$ cat src/rtl/video_pkg.sv
// video_pkg: shared VRAM/pixel widths and the line-fetch state encoding.
//   VRAM_AW/VRAM_DW  VRAM video port address/data width
//   PIX_W            pixel index width
//   VRAM_RD_LATENCY  clocks from read issue to valid read data
package video_pkg;
  localparam int VRAM_AW = 16;
  localparam int VRAM_DW = 16;
  localparam int PIX_W = 8;
  localparam int VRAM_RD_LATENCY = 1;
  typedef enum logic [1:0] {FS_IDLE, FS_FETCH, FS_DONE} fetch_state_t;
endpackage

$ cat src/rtl/vram_line_fetcher_if.sv
// vram_line_fetcher_if: VRAM video-port bus between the line fetcher and the VRAM.
//   addr  word address (master -> slave)
//   re    read strobe, one word per cycle (master -> slave)
//   we    write strobe, always 0 from the fetcher (master -> slave)
//   data  read data, valid one clock after re (slave -> master)
interface vram_line_fetcher_if;
  import video_pkg::*;
  logic [VRAM_AW-1:0] addr;
  logic re;
  logic we;
  logic [VRAM_DW-1:0] data;
  modport master (output addr, re, we, input data);
  modport slave (input addr, re, we, output data);
endinterface

$ cat src/rtl/video_word_fifo.sv
// video_word_fifo: synchronous show-ahead word FIFO with flush and occupancy count.
//   clk, rst_n     clock, asynchronous active-low reset
//   flush          empties the FIFO, overriding push/pop
//   push, wdata    write one word (push with pop honoured even when full)
//   pop, rdata     rdata is the head word; pop on empty is ignored
//   count          words held (0..DEPTH)
//   empty, full    occupancy flags
module video_word_fifo #(
  parameter int DEPTH = 16,
  parameter int WIDTH = 16
) (
  input  logic                     clk,
  input  logic                     rst_n,
  input  logic                     flush,
  input  logic                     push,
  input  logic [WIDTH-1:0]         wdata,
  input  logic                     pop,
  output logic [WIDTH-1:0]         rdata,
  output logic [$clog2(DEPTH):0]   count,
  output logic                     empty,
  output logic                     full
);
  localparam int AW = $clog2(DEPTH);
  logic [WIDTH-1:0] mem [DEPTH];
  logic [AW-1:0] wr_ptr, rd_ptr;
  logic do_push, do_pop;
  assign empty = count == '0;
  assign full = count == (AW+1)'(DEPTH);
  assign do_pop = pop && !empty;
  assign do_push = push && (!full || do_pop);
  assign rdata = mem[rd_ptr];
  always_ff @(posedge clk or negedge rst_n) begin
    if (!rst_n) begin
      wr_ptr <= '0;
      rd_ptr <= '0;
      count <= '0;
    end else if (flush) begin
      wr_ptr <= '0;
      rd_ptr <= '0;
      count <= '0;
    end else begin
      wr_ptr <= do_push ? wr_ptr + 1'b1 : wr_ptr;
      rd_ptr <= do_pop ? rd_ptr + 1'b1 : rd_ptr;
      count <= count + (AW+1)'(do_push) - (AW+1)'(do_pop);
    end
  end
  always_ff @(posedge clk)
    if (do_push && !flush) mem[wr_ptr] <= wdata;
  // The writer's flow control must keep a word from ever being dropped.
  a_no_overflow: assert property (@(posedge clk) disable iff (!rst_n) !(push && !flush && full && !do_pop));
endmodule

$ cat src/rtl/vram_line_fetcher.sv
// vram_line_fetcher: streams one scanline of VRAM words into a FIFO and unpacks 8bpp pixels.
//   clk, rst_n     clock, asynchronous active-low reset
//   line_start_i   pulse: start (or abort and restart) a scanline fetch
//   line_base_i    first word address, sampled with line_start_i
//   line_words_i   words to fetch, sampled with line_start_i (0 = none)
//   vid            VRAM video port (master side), read-only
//   pix_req_i      consume one pixel this cycle
//   pix_o          registered pixel index, low byte of each word first
//   pix_valid_o    pix_o was loaded from FIFO data this cycle
//   busy_o         current line fetch not yet complete
//   underflow_o    sticky: pixel requested with none available; cleared by line start
module vram_line_fetcher
  import video_pkg::*;
#(
  parameter int FIFO_DEPTH = 16,
  parameter int LEN_W = 9
) (
  input  logic                clk,
  input  logic                rst_n,
  input  logic                line_start_i,
  input  logic [VRAM_AW-1:0]  line_base_i,
  input  logic [LEN_W-1:0]    line_words_i,
  vram_line_fetcher_if.master vid,
  input  logic                pix_req_i,
  output logic [PIX_W-1:0]    pix_o,
  output logic                pix_valid_o,
  output logic                busy_o,
  output logic                underflow_o
);
  localparam int CW = $clog2(FIFO_DEPTH) + 1;
  fetch_state_t state;
  logic [VRAM_AW-1:0] ptr, addr;
  logic [LEN_W-1:0] words_left;
  logic re, pend, byte_sel;
  logic [1:0] inflight;
  logic [CW-1:0] fifo_count;
  logic [VRAM_DW-1:0] head;
  logic fifo_empty, fifo_full, push, pop, take, room;
  // pend marks a read whose data is on vid.data now; a line start drops it as stale.
  assign inflight = {1'b0, re} + {1'b0, pend};
  // Reserve FIFO space for every outstanding read so a returning word always fits.
  assign room = ({1'b0, fifo_count} + (CW+1)'(inflight)) < (CW+1)'(FIFO_DEPTH);
  assign push = pend && !line_start_i;
  assign take = pix_req_i && !line_start_i && !fifo_empty;
  assign pop = take && byte_sel;
  assign vid.addr = addr;
  assign vid.re = re;
  assign vid.we = 1'b0;
  assign busy_o = state != FS_IDLE;
  video_word_fifo #(.DEPTH(FIFO_DEPTH), .WIDTH(VRAM_DW)) u_fifo (
    .clk   (clk),
    .rst_n (rst_n),
    .flush (line_start_i),
    .push  (push),
    .wdata (vid.data),
    .pop   (pop),
    .rdata (head),
    .count (fifo_count),
    .empty (fifo_empty),
    .full  (fifo_full)
  );
  always_ff @(posedge clk or negedge rst_n) begin
    if (!rst_n) begin
      state <= FS_IDLE;
      ptr <= '0;
      addr <= '0;
      words_left <= '0;
      re <= 1'b0;
      pend <= 1'b0;
    end else if (line_start_i) begin
      state <= line_words_i != '0 ? FS_FETCH : FS_IDLE;
      ptr <= line_base_i;
      words_left <= line_words_i;
      re <= 1'b0;
      pend <= 1'b0;
    end else begin
      pend <= re;
      re <= 1'b0;
      case (state)
        FS_FETCH:
          if (words_left != '0 && room) begin
            re <= 1'b1;
            addr <= ptr;
            ptr <= ptr + 1'b1;
            words_left <= words_left - 1'b1;
            state <= words_left == LEN_W'(1) ? FS_DONE : FS_FETCH;
          end
        // The last read is on the bus on entry; once it has gone, its data lands this edge.
        FS_DONE: state <= re ? FS_DONE : FS_IDLE;
        default: state <= FS_IDLE;
      endcase
    end
  end
  always_ff @(posedge clk or negedge rst_n) begin
    if (!rst_n) begin
      pix_o <= '0;
      pix_valid_o <= 1'b0;
      underflow_o <= 1'b0;
      byte_sel <= 1'b0;
    end else if (line_start_i) begin
      pix_valid_o <= 1'b0;
      underflow_o <= 1'b0;
      byte_sel <= 1'b0;
    end else if (pix_req_i) begin
      pix_o <= fifo_empty ? '0 : (byte_sel ? head[15:8] : head[7:0]);
      pix_valid_o <= !fifo_empty;
      underflow_o <= underflow_o | fifo_empty;
      byte_sel <= byte_sel ^ take;
    end else begin
      pix_valid_o <= 1'b0;
    end
  end
  a_fifo_never_full_on_push: assert property (@(posedge clk) disable iff (!rst_n) !(push && fifo_full && !pop));
endmodule
$ cat src/flat_wrapper.sv
// flat-port wrapper written by rule: the top's interface ports become plain ports
module vram_line_fetcher_flat import video_pkg::*;
#(
  parameter int FIFO_DEPTH = 16,
  parameter int LEN_W = 9
)
  (clk, rst_n, line_start_i, line_base_i, line_words_i, pix_req_i, pix_o, pix_valid_o, busy_o, underflow_o, vid_addr, vid_re, vid_we, vid_data);
  vram_line_fetcher_if vid_i ();
  input  logic clk;
  input  logic rst_n;
  input  logic line_start_i;
  input  logic [VRAM_AW-1:0] line_base_i;
  input  logic [LEN_W-1:0] line_words_i;
  input  logic pix_req_i;
  output logic [PIX_W-1:0] pix_o;
  output logic pix_valid_o;
  output logic busy_o;
  output logic underflow_o;
  output wire logic [$bits(vid_i.addr)-1:0] vid_addr;
  output wire logic [$bits(vid_i.re)-1:0] vid_re;
  output wire logic [$bits(vid_i.we)-1:0] vid_we;
  input wire logic [$bits(vid_i.data)-1:0] vid_data;
  assign vid_addr = vid_i.addr;
  assign vid_re = vid_i.re;
  assign vid_we = vid_i.we;
  assign vid_i.data = vid_data;
  vram_line_fetcher #(.FIFO_DEPTH(FIFO_DEPTH), .LEN_W(LEN_W)) u_core (.clk(clk), .rst_n(rst_n), .line_start_i(line_start_i), .line_base_i(line_base_i), .line_words_i(line_words_i), .vid(vid_i), .pix_req_i(pix_req_i), .pix_o(pix_o), .pix_valid_o(pix_valid_o), .busy_o(busy_o), .underflow_o(underflow_o));
endmodule
$ cat config.mk
export PLATFORM = ihp-sg13g2
export DESIGN_NAME = vram_line_fetcher_flat
export DESIGN_NICKNAME = d
export VERILOG_FILES = /design/src/rtl/video_pkg.sv /design/src/rtl/vram_line_fetcher_if.sv /design/src/rtl/video_word_fifo.sv /design/src/rtl/vram_line_fetcher.sv /design/src/flat_wrapper.sv
export SDC_FILE = /design/constraint.sdc
export NUM_CORES = 1
export LEC_CHECK = 0
export BUFFER_PORTS_ARGS = -buffer_cell sg13g2_buf_2
export CELL_PAD_IN_SITES_DETAIL_PLACEMENT = 1
export CELL_PAD_IN_SITES_GLOBAL_PLACEMENT = 2
export CORE_MARGIN = 20
export CORE_UTILIZATION = 40
export CTS_BUF_LIST = sg13g2_buf_8
export DETAILED_ROUTE_END_ITERATION = 10
export PLACE_DENSITY = 0.68
export SETUP_SLACK_MARGIN = 0.02
export SLEW_MARGIN = 20
export SYNTH_ARGS = -nofsm -noshare
export SYNTH_HDL_FRONTEND = slang
export SYNTH_SLANG_ARGS = --single-unit
$ cat constraint.sdc
create_clock -name clk -period 4.6 [get_ports clk]
set_input_delay 1.38 -clock clk [delete_from_list [all_inputs] [get_ports clk]]
set_output_delay 1.38 -clock clk [all_outputs]
set_load 0.01 [all_outputs]
==> flow_summary.json, run 1 <==
{
  "clock_power_share": 0.269,
  "drive_gt1_frac": 0.0856,
  "via_count": 9695,
  "hold_class": "flop to flop",
  "portBuffers": 72,
  "routed_wl_mm": 56.2,
  "ios": 74,
  "grt_max_degree": 9,
  "nets": 1593,
  "cts_sinks": 325,
  "synth-seq-area-share": 0.555,
  "finalSetupViolCount": 0,
  "final_area_sq_um": 32000,
  "rrSetupSlack_ps": 2600,
  "cts_hold_buf": 0,
  "rsz0062_at_grt": "no",
  "core-area_sq_um": 70700,
  "path_class": "primary input to flop",
  "final_cell_mix": "325 x dfrbpq_1, 288 x mux2_1, 256 x tiehi",
  "synthDistinctLibCells": 35,
  "syn_inst": 1166,
  "ir_drop_mv": 1.42,
  "route.detailed.drc": 0,
  "dr.pass1.iters": 4,
  "hold_violations": 0,
  "wire_per_inst_um": 36.1,
  "drt_iter0_drc": 319,
  "grt-ovfl-total": 0,
  "place_congestion": 0.473,
  "synth_area_sq_um": 28700,
  "antenna_found_initial": 0,
  "yosys_warnings": 1,
  "h-tree-depth": 3,
  "timing.final.max_slew_violations": 0,
  "clkSlewWorstSetupHoldPaths_ps": 30,
  "cp.required_ps": 4790,
  "area_growth_pct": 11.4,
  "whs_ps": 284,
  "die_area_sq_um": 94800,
  "synth_seq_cells": 325,
  "final_common_cell": "dfrbpq_1",
  "wl_metal2_mm": 29.3,
  "powerDensity_nw_per_um2": 194,
  "route.metal4.wl_mm": 1.14,
  "max-clock-path-buffers": 3,
  "worst_slew_pin_slew_ps": 731,
  "cp_max_fo": 7,
  "layout_worst_path_cycle_share": 0.605,
  "seq_area_sq_um": 15900,
  "post_cts_resized": 0,
  "post-cts-setup-buffers": 0,
  "dp_hpwl_mm": 41.8,
  "critPathLaunchType": "primary input",
  "diodes": 0,
  "cts_tree": "done",
  "power.internal_uw": 5180,
  "switching_power_uw": 1010,
  "fp.dieW_um": 308,
  "rr_endpoint": "u_core.pix_o[7]$_DFFE_PN0P_",
  "ant_nets": 0,
  "leakage_uw": 2.47,
  "row_count": 70,
  "period_needed_ps": 2780,
  "p_comb_frac": 0.067,
  "clock.fmax_ghz": 0.359,
  "drv_cap": 0,
  "multi_input_area_sq_um": 11100,
  "grt_pass1_wl_mm": 83.5,
  "cts_buffers": 50,
  "clock_latency_ps": 310,
  "root_buffer": "buf_8",
  "start_util": 0.406,
  "finalClockSkew_ps": 8.58,
  "slew_headroom": 0.709,
  "grt_use_total": 0.0776,
  "seqPwrFrac": 0.664,
  "outcome": "finished, final reports clean",
  "syn_area_per_cell_sq_um": 24.6,
  "reg2reg_depth": 7,
  "die_y_um": 308,
  "fin_setup_tns_ps": 0,
  "metal3_wirelength_mm": 25.7,
  "swShare": 0.163,
  "endpoint_kind": "flop",
  "arrival_ps": 2970,
  "placed_area_sq_um": 30600,
  "drv_fanout": 0,
  "crit_path_start": "pix_req_i",
  "grt_pass1_vias": 10700,
  "reg2reg_from": "u_core.u_fifo.rd_ptr[0]$_DFFE_PN0P_",
  "endpoint": "u_core.u_fifo.mem[14][7]$_DFFE_PP_",
  "fillers": 4425,
  "vias_per_cell": 6.24,
  "well_tap_count": 0,
  "final_util": 0.452
}
[layout make-up]
class | instances | area share
Sequential cell | 325 | 0.498
Multi-Input combinational cell | 692 | 0.347
Tie cell | 257 | 0.0584
Timing Repair Buffer | 205 | 0.0506
Clock buffer | 58 | 0.0428
Inverter | 17 | 0.00289
[worst max-delay path: stages]
cell and delay, ps:
buf_2 90, inv_1 60, a21oi_2 130, a21oi_2 130, nor3_1 600, buf_1 360
mux2_1 220
[flip-flops by register name (all words and copies together), names as in the netlist]
signal	flops
u_core.words_left	9
u_core.state	2
u_core.pend	1
u_core.u_fifo.rd_ptr	4
u_core.ptr	16
u_core.pix_o	8
u_core.underflow_o	1
u_core.vid.re	1
u_core.byte_sel	1
u_core.u_fifo.mem	256
u_core.u_fifo.wr_ptr	4
u_core.vid.addr	16
u_core.pix_valid_o	1
u_core.u_fifo.count	5
[kinds of logic (layout without fill, tap and decap cells)]
kind of cell    after synthesis  in the layout  share of synthesized area
mux                         357            357                      0.274
flops                       325            325                      0.555
simple gates                248            248                     0.0809
buf+inv                     147            280                     0.0579
compound gates               80             80                     0.0286
xor+xnor                      7              7                    0.00354
other cells                   2            257                   0.000506
[synthesized netlist by cell type]
library cell,count,share of area
dfrbpq_1,325,0.55
mux2_1,288,0.18
buf_1,78,0.020
mux4_1,69,0.092
nand3_1,43,0.014
nand2_1,41,0.010
nor2_1,39,0.0099
o21ai_1,37,0.012
nor2b_1,30,0.0095
nor3_1,18,0.0057
inv_1,17,0.0032
a22oi_1,16,0.0060
buf_8,16,0.013
buf_2,15,0.0047
buf_4,15,0.0076
or4_1,13,0.0066
a21oi_1,12,0.0038
and4_1,12,0.0061
nand2b_1,12,0.0038
nand4_1,11,0.0042
and2_1,10,0.0032
a21o_1,8,0.0035
buf_16,6,0.0095
a221oi_1,5,0.0025
and3_1,4,0.0018
nor4_1,4,0.0015
or3_1,4,0.0018
xnor2_1,4,0.0020
nand3b_1,3,0.0013
or2_1,3,0.00095
xor2_1,3,0.0015
a21oi_2,2,0.0010
nor4_2,1,0.00076
tiehi,1,0.00025
tielo,1,0.00025
[through the flow]
stage | power (uW) | setup WS, ps | instances
2_1_floorplan | 4420 | 2190 | 1421
3_3_place_gp | 4570 | 1420 | 1496
3_5_place_dp | 4570 | 1510 | 1496
4_1_cts | 6230 | 1840 | 1554
5_1_grt | 6390 | 1740 | 1554
6_report | 6190 | 1820 | 1554
[per-layer routing]
| layer | GRT usage | share of wire | up-vias |
|---|---|---|---|
| Metal3 | 0.128 | 0.46 | 90 |
| Metal1 | - | - | 5069 |
| Metal4 | 0.00235 | 0.020 | 10 |
| Metal5 | 0 | 0.000089 | - |
| Metal2 | 0.186 | 0.52 | 4526 |
[how the worst min path moves through the flow]
stage | from | endpoint | cells after the start
2_1_floorplan | u_core.words_left[8]$_DFFE_PN0P_ | u_core.words_left[8]$_DFFE_PN0P_ | 2
3_3_place_gp | u_core.underflow_o$_DFFE_PN0P_ | u_core.underflow_o$_DFFE_PN0P_ | 2
3_5_place_dp | u_core.underflow_o$_DFFE_PN0P_ | u_core.underflow_o$_DFFE_PN0P_ | 2
4_1_cts | u_core.underflow_o$_DFFE_PN0P_ | u_core.underflow_o$_DFFE_PN0P_ | 2
5_1_grt | u_core.underflow_o$_DFFE_PN0P_ | u_core.underflow_o$_DFFE_PN0P_ | 2
6_report | u_core.underflow_o$_DFFE_PN0P_ | u_core.underflow_o$_DFFE_PN0P_ | 2
[power groups by stage]
stage / Clock [uW] / Sequential (uW) / Combinational [uW]
after floorplan: 0 / 4120 / 296
after global placement: 0 / 4150 / 417
after detailed placement: 0 / 4150 / 421
after CTS: 1690 / 4110 / 423
after global routing: 1810 / 4120 / 463
final: 1660 / 4110 / 416
(Power assumes the default switching activity.)
==> run 2: changes to the inputs <==
==> constraint.sdc (replaced) <==
create_clock -name clk -period 2.8 [get_ports clk]
set_input_delay 0.84 -clock clk [delete_from_list [all_inputs] [get_ports clk]]
set_output_delay 0.84 -clock clk [all_outputs]
set_load 0.01 [all_outputs]
==> run 2 against run 1 <==
  * Clock power up 64%
  * Register-to-register slack worse by 1700 ps
  * Utilization grew 0.14 points
  * Clock-buffer cell count down 1
  * Hold slack gained 3.2 ps
  * First-iteration DRC count is 10% higher
  * Critical path type unchanged
  * Die area stayed put
  * Wire length hardly changed
  * Total power grew 64%
==> flow_summary.json, run 2 (synthesis gave the netlist of run 1 again) <==
{
  "outcome": "finished, final reports clean",
  "switching_power_uw": 1680,
  "wire_per_inst_um": 35.9,
  "portBuffers": 72,
  "drt_iter0_drc": 352,
  "fin_setup_tns_ps": 0,
  "antenna_found_initial": 0,
  "cts_buffers": 50,
  "period_needed_ps": 2120,
  "finalClockSkew_ps": 11.4,
  "final_util": 0.453,
  "finalPower_uw": 10200,
  "clock.fmax_ghz": 0.472,
  "ir_drop_mv": 2.82,
  "wl_metal2_mm": 30.7,
  "vias_per_cell": 6.16,
  "final_common_cell": "dfrbpq_1",
  "h-tree-depth": 3,
  "routed_wl_mm": 56.2,
  "core-area_sq_um": 70700,
  "finalNonFillerCells": 1565,
  "top_regs": "u_core.u_fifo.mem (256), u_core.ptr (16), u_core.vid.addr (16)",
  "power.internal_uw": 8480,
  "grt_pass1_vias": 10800,
  "cp.required_ps": 2990,
  "arrival_ps": 2310,
  "via_count": 9640,
  "critPathLaunchType": "primary input",
  "route.detailed.drc": 0,
  "largest_register_ffs": 256,
  "diodes": 0,
  "slew_headroom": 0.808,
  "hold_path_depth": 2,
  "hold_class": "flop to flop",
  "die_area_sq_um": 94800,
  "endpoint_kind": "flop",
  "reg2reg_depth": 6,
  "drive_gt1_frac": 0.0939,
  "regMostFlops": "u_core.u_fifo.mem",
  "powerDensity_nw_per_um2": 317,
  "drv_fanout": 0,
  "layout_worst_path_cycle_share": 0.756,
  "grt_max_degree": 9,
  "ant_nets": 0,
  "nets": 1603,
  "path_class": "primary input to flop",
  "fp.dieW_um": 308,
  "cpMostUsedCell": "buf_2",
  "cp_cell_sequence": "buf_2 > inv_1 > a21oi_2 > a21o_1 > buf_1 > nand4_1 > buf_2 > mux2_1",
  "cts_hold_buf": 0,
  "grt-ovfl-total": 0,
  "metal3_wirelength_mm": 25.4,
  "max-clock-path-buffers": 3,
  "drv_cap": 0,
  "dp_hpwl_mm": 41.8,
  "finalSetupViolCount": 0,
  "seqPwrFrac": 0.665,
  "cp_max_fo": 8,
  "clock_latency_ps": 310,
  "place_congestion": 0.468,
  "start_util": 0.406,
  "row_count": 70,
  "route.metal4.wl_um": 117,
  "well_tap_count": 0,
  "grt_pass1_wl_mm": 83.5,
  "max_stage_delay_ps": 370,
  "final_cell_mix": "325 x dfrbpq_1, 288 x mux2_1, 256 x tiehi",
  "swShare": 0.165,
  "slowest_stage": "nand4_1",
  "post-cts-setup-buffers": 0,
  "dr.pass1.iters": 4,
  "grt_use_total": 0.0776,
  "post_cts_resized": 0,
  "clock_power_share": 0.268,
  "timing.final.max_slew_violations": 0,
  "p_comb_frac": 0.067,
  "worst_slew_pin_slew_ps": 481,
  "cts_sinks": 325,
  "leakage_uw": 2.46,
  "ios": 74,
  "root_buffer": "buf_8",
  "rsz0062_at_grt": "no",
  "hold_violations": 0,
  "die_y_um": 308,
  "area_growth_pct": 11.7,
  "dpl.cell_count": 1506,
  "cts_tree": "done",
  "clkSlewWorstSetupHoldPaths_ps": 30
}
-- run 2: cell types whose count changed in the layout (fill, tap and decap cells not counted) --
cell and delta:
buf_2 +13, inv_2 +1, buf_1 -4, inv_1 +1
-- run 2: through the flow --
step	hold WS [ps]	setup WS [ps]	area, sq um
floorplan	278	929	30500
detailed placement	278	315	30700
finish	287	683	32100
global route	305	576	32100
global placement	273	264	30700
CTS	287	655	32100
-- run 2: final cells by class --
cell class | instances | area [sq um]
tie cells | 257 | 1870
fillers | 4444 | 38700
clock buffers | 57 | 1340
clock inverters | 2 | 12.7
repair buffers | 215 | 1730
multi-input cells | 692 | 11100
inverters | 17 | 92.5
flip-flops and latches | 325 | 15900
-- run 2: layer usage --
metal / share of wire / global-route usage
Metal2: 0.55 / 0.190
Metal3: 0.45 / 0.127
Metal4: 0.0021 / 0
Metal5: 0 / 0
-- run 2: power by group through the flow --
stage,Combinational [uW],Sequential (uW),Clock [uW]
2_1_floorplan,486,6770,0
3_3_place_gp,678,6820,0
3_5_place_dp,685,6820,0
4_1_cts,687,6760,2760
5_1_grt,754,6770,2950
6_report,681,6750,2720
-- run 2: worst paths after layout --
kind | slack [ps] | end | from
max | 680 | u_core.u_fifo.mem[0][7]$_DFFE_PP_ | pix_req_i
min | 290 | u_core.underflow_o$_DFFE_PN0P_ | u_core.underflow_o$_DFFE_PN0P_
max reg2reg | 870 | u_core.pix_o[3]$_DFFE_PN0P_ | u_core.u_fifo.rd_ptr[0]$_DFFE_PN0P_
min reg2reg | 290 | u_core.underflow_o$_DFFE_PN0P_ | u_core.underflow_o$_DFFE_PN0P_
max in group asynchronous | 1460 | u_core.pix_o[4]$_DFFE_PN0P_ | rst_n
min in group asynchronous | 920 | u_core.ptr[13]$_DFFE_PN0P_ | rst_n
-- run 2: worst max-delay path, delay by kind of cell --
kind,cells,cell delay (ps)
AO/OA/AOI/OAI,2,340
buffers and inverters,4,580
multiplexers,1,160
AND/OR/NAND/NOR,1,370
==> run 3: changes to the inputs <==
==> constraint.sdc (replaced) <==
create_clock -name clk -period 1.95 [get_ports clk]
set_input_delay 0.585 -clock clk [delete_from_list [all_inputs] [get_ports clk]]
set_output_delay 0.585 -clock clk [all_outputs]
set_load 0.01 [all_outputs]
==> run 3 against run 2 <==
  * Hold slack worse by 6.3 ps
  * Largest power group unchanged
  * Cell count increased by 0.96%
  * Highest routed layer unchanged
  * Critical endpoint is now u_core.u_fifo.mem[0][6]$_DFFE_PP_
  * Clock power rose by 44%
  * Via count increased by 0.94%
  * Sequential cell count unchanged
  * Critical path type is now flop to flop
  * Die area is the same
  * Clock skew down 1.7 ps
  * First-iteration DRC count rose by 7.4%
  * Wire length is 0.78% higher
  * Total power is 44% higher
==> flow_summary.json, run 3 (synthesis gave the netlist of run 1 again) <==
{
  "busiest_layer": "Metal2",
  "path_class": "flop to flop",
  "dpl.cell_count": 1522,
  "start_util": 0.406,
  "cp_max_fo": 8,
  "clock_latency_ps": 310,
  "max-clock-path-buffers": 3,
  "die_y_um": 308,
  "portBuffers": 72,
  "timing.final.max_slew_violations": 0,
  "via_count": 9731,
  "hold_path_depth": 2,
  "row_count": 70,
  "place_congestion": 0.470,
  "dr.pass1.iters": 4,
  "dp_slack_ps": -29.0,
  "switching_power_uw": 2390,
  "drt_iter0_drc": 378,
  "regMostFlops": "u_core.u_fifo.mem",
  "ir_drop_mv": 6.02,
  "clock_power_share": 0.268,
  "seqPwrFrac": 0.663,
  "root_buffer": "buf_8",
  "grt_use_metal4": 0.000226,
  "grt_pass1_wl_mm": 85.6,
  "grt_pass1_vias": 11100,
  "power.internal_uw": 12200,
  "powerDensity_nw_per_um2": 448,
  "setup_slack_ps": 193,
  "hold_class": "flop to flop",
  "worst_slew_pin_slew_ps": 458,
  "globalRoutemetal3Util": 0.135,
  "metal2_usage": 0.186,
  "leakage_uw": 2.45,
  "reg2reg_depth": 8,
  "dp_hpwl_mm": 42.1,
  "critPathLaunchType": "flop",
  "finalClockSkew_ps": 9.62,
  "area_growth_pct": 13.6,
  "post-cts-setup-buffers": 0,
  "arrival_ps": 1950,
  "fp.dieW_um": 308,
  "largest_register_ffs": 256,
  "wire_per_inst_um": 35.8,
  "clock.fmax_ghz": 0.569,
  "p_comb_frac": 0.069,
  "routed_wl_mm": 56.6,
  "antenna_found_initial": 0,
  "layout_worst_path_cycle_share": 0.901,
  "cts_hold_buf": 0,
  "rr_endpoint": "u_core.u_fifo.mem[0][6]$_DFFE_PP_",
  "final_common_cell": "dfrbpq_1",
  "nets": 1619,
  "crit_path_start": "u_core.u_fifo.count[1]$_DFF_PN0_",
  "cts_tree": "done",
  "rsz0062_at_grt": "no",
  "clkSlewWorstSetupHoldPaths_ps": 30,
  "diodes": 0,
  "slew_headroom": 0.817,
  "swShare": 0.163,
  "cp.required_ps": 2140,
  "core-area_sq_um": 70700,
  "grt_use_total": 0.0791,
  "ant_nets": 0,
  "endpoint": "u_core.u_fifo.mem[0][6]$_DFFE_PP_",
  "grt-ovfl-total": 0,
  "finalSetupViolCount": 0,
  "ios": 74,
  "rrSetupSlack_ps": 190,
  "final_cell_mix": "325 x dfrbpq_1, 288 x mux2_1, 256 x tiehi",
  "drv_fanout": 0,
  "top_regs": "u_core.u_fifo.mem (256), u_core.ptr (16), u_core.vid.addr (16)",
  "h-tree-depth": 3,
  "well_tap_count": 0,
  "period_needed_ps": 1760,
  "reg2reg_from": "u_core.u_fifo.count[1]$_DFF_PN0_",
  "hold_violations": 0,
  "outcome": "finished, final reports clean",
  "cts_sinks": 325,
  "endpoint_kind": "flop",
  "cts_buffers": 50,
  "die_area_sq_um": 94800,
  "finalPower_uw": 14600,
  "drv_cap": 0,
  "post_cts_resized": 0,
  "vias_per_cell": 6.16,
  "route.detailed.drc": 0,
  "grt_max_degree": 9,
  "drive_gt1_frac": 0.121,
  "finalNonFillerCells": 1580
}
==> run 3: cell types whose count changed in the layout (fill, tap and decap cells not counted), sizes merged <==
cell,delta
buf,+17
inv,-2
==> run 3: layout make-up <==
class / instances / area, sq um
multi-input cells: 692 / 11100
flip-flops and latches: 325 / 15900
fillers: 4401 / 38100
repair buffers: 231 / 2250
inverters: 17 / 92.5
tie cells: 257 / 1870
clock buffers: 58 / 1370
==> run 3: layer usage <==
layer	vias up	routed length (um)	share of wire
Metal1	5118	-	-
Metal2	4568	29600	0.52
Metal3	45	26700	0.47
Metal4	0	286	0.0051
Metal5	-	0	0
==> run 3: stage by stage <==
step	setup TNS [ps]	area, sq um	util	hold WS, ps
after global placement	-59.0	31200	0.441	271
after floorplan	0	30500	-	278
final	0	32600	0.461	281
after CTS	0	32600	0.461	288
after detailed placement	-130	31200	0.441	277
after global routing	0	32600	0.461	299
==> run 3: worst min-delay path by stage <==
stage / from / endpoint / slack, ps
final: u_core.underflow_o$_DFFE_PN0P_ / u_core.underflow_o$_DFFE_PN0P_ / 280
after floorplan: u_core.words_left[8]$_DFFE_PN0P_ / u_core.words_left[8]$_DFFE_PN0P_ / 280
after CTS: u_core.underflow_o$_DFFE_PN0P_ / u_core.underflow_o$_DFFE_PN0P_ / 290
after detailed placement: u_core.underflow_o$_DFFE_PN0P_ / u_core.underflow_o$_DFFE_PN0P_ / 280
after global routing: u_core.underflow_o$_DFFE_PN0P_ / u_core.underflow_o$_DFFE_PN0P_ / 300
after global placement: u_core.underflow_o$_DFFE_PN0P_ / u_core.underflow_o$_DFFE_PN0P_ / 270
==> run 3: worst max-delay path, cell delays in order (launching register included) <==
cell	delay, ps
dfrbpq_1	250
nor4_2	300
nand2_1	190
a21o_1	210
buf_8	110
nand4_1	40
buf_1	130
buf_2	210
mux2_1	200
==> run 3: power by group through the flow <==
stage / Clock (uW) / Sequential (uW) / Combinational, uW
5_1_grt: 4240 / 9720 / 1120
3_5_place_dp: 0 / 9790 / 1010
2_1_floorplan: 0 / 9720 / 697
6_report: 3920 / 9690 / 1010
3_3_place_gp: 0 / 9780 / 1000
4_1_cts: 3980 / 9690 / 1020
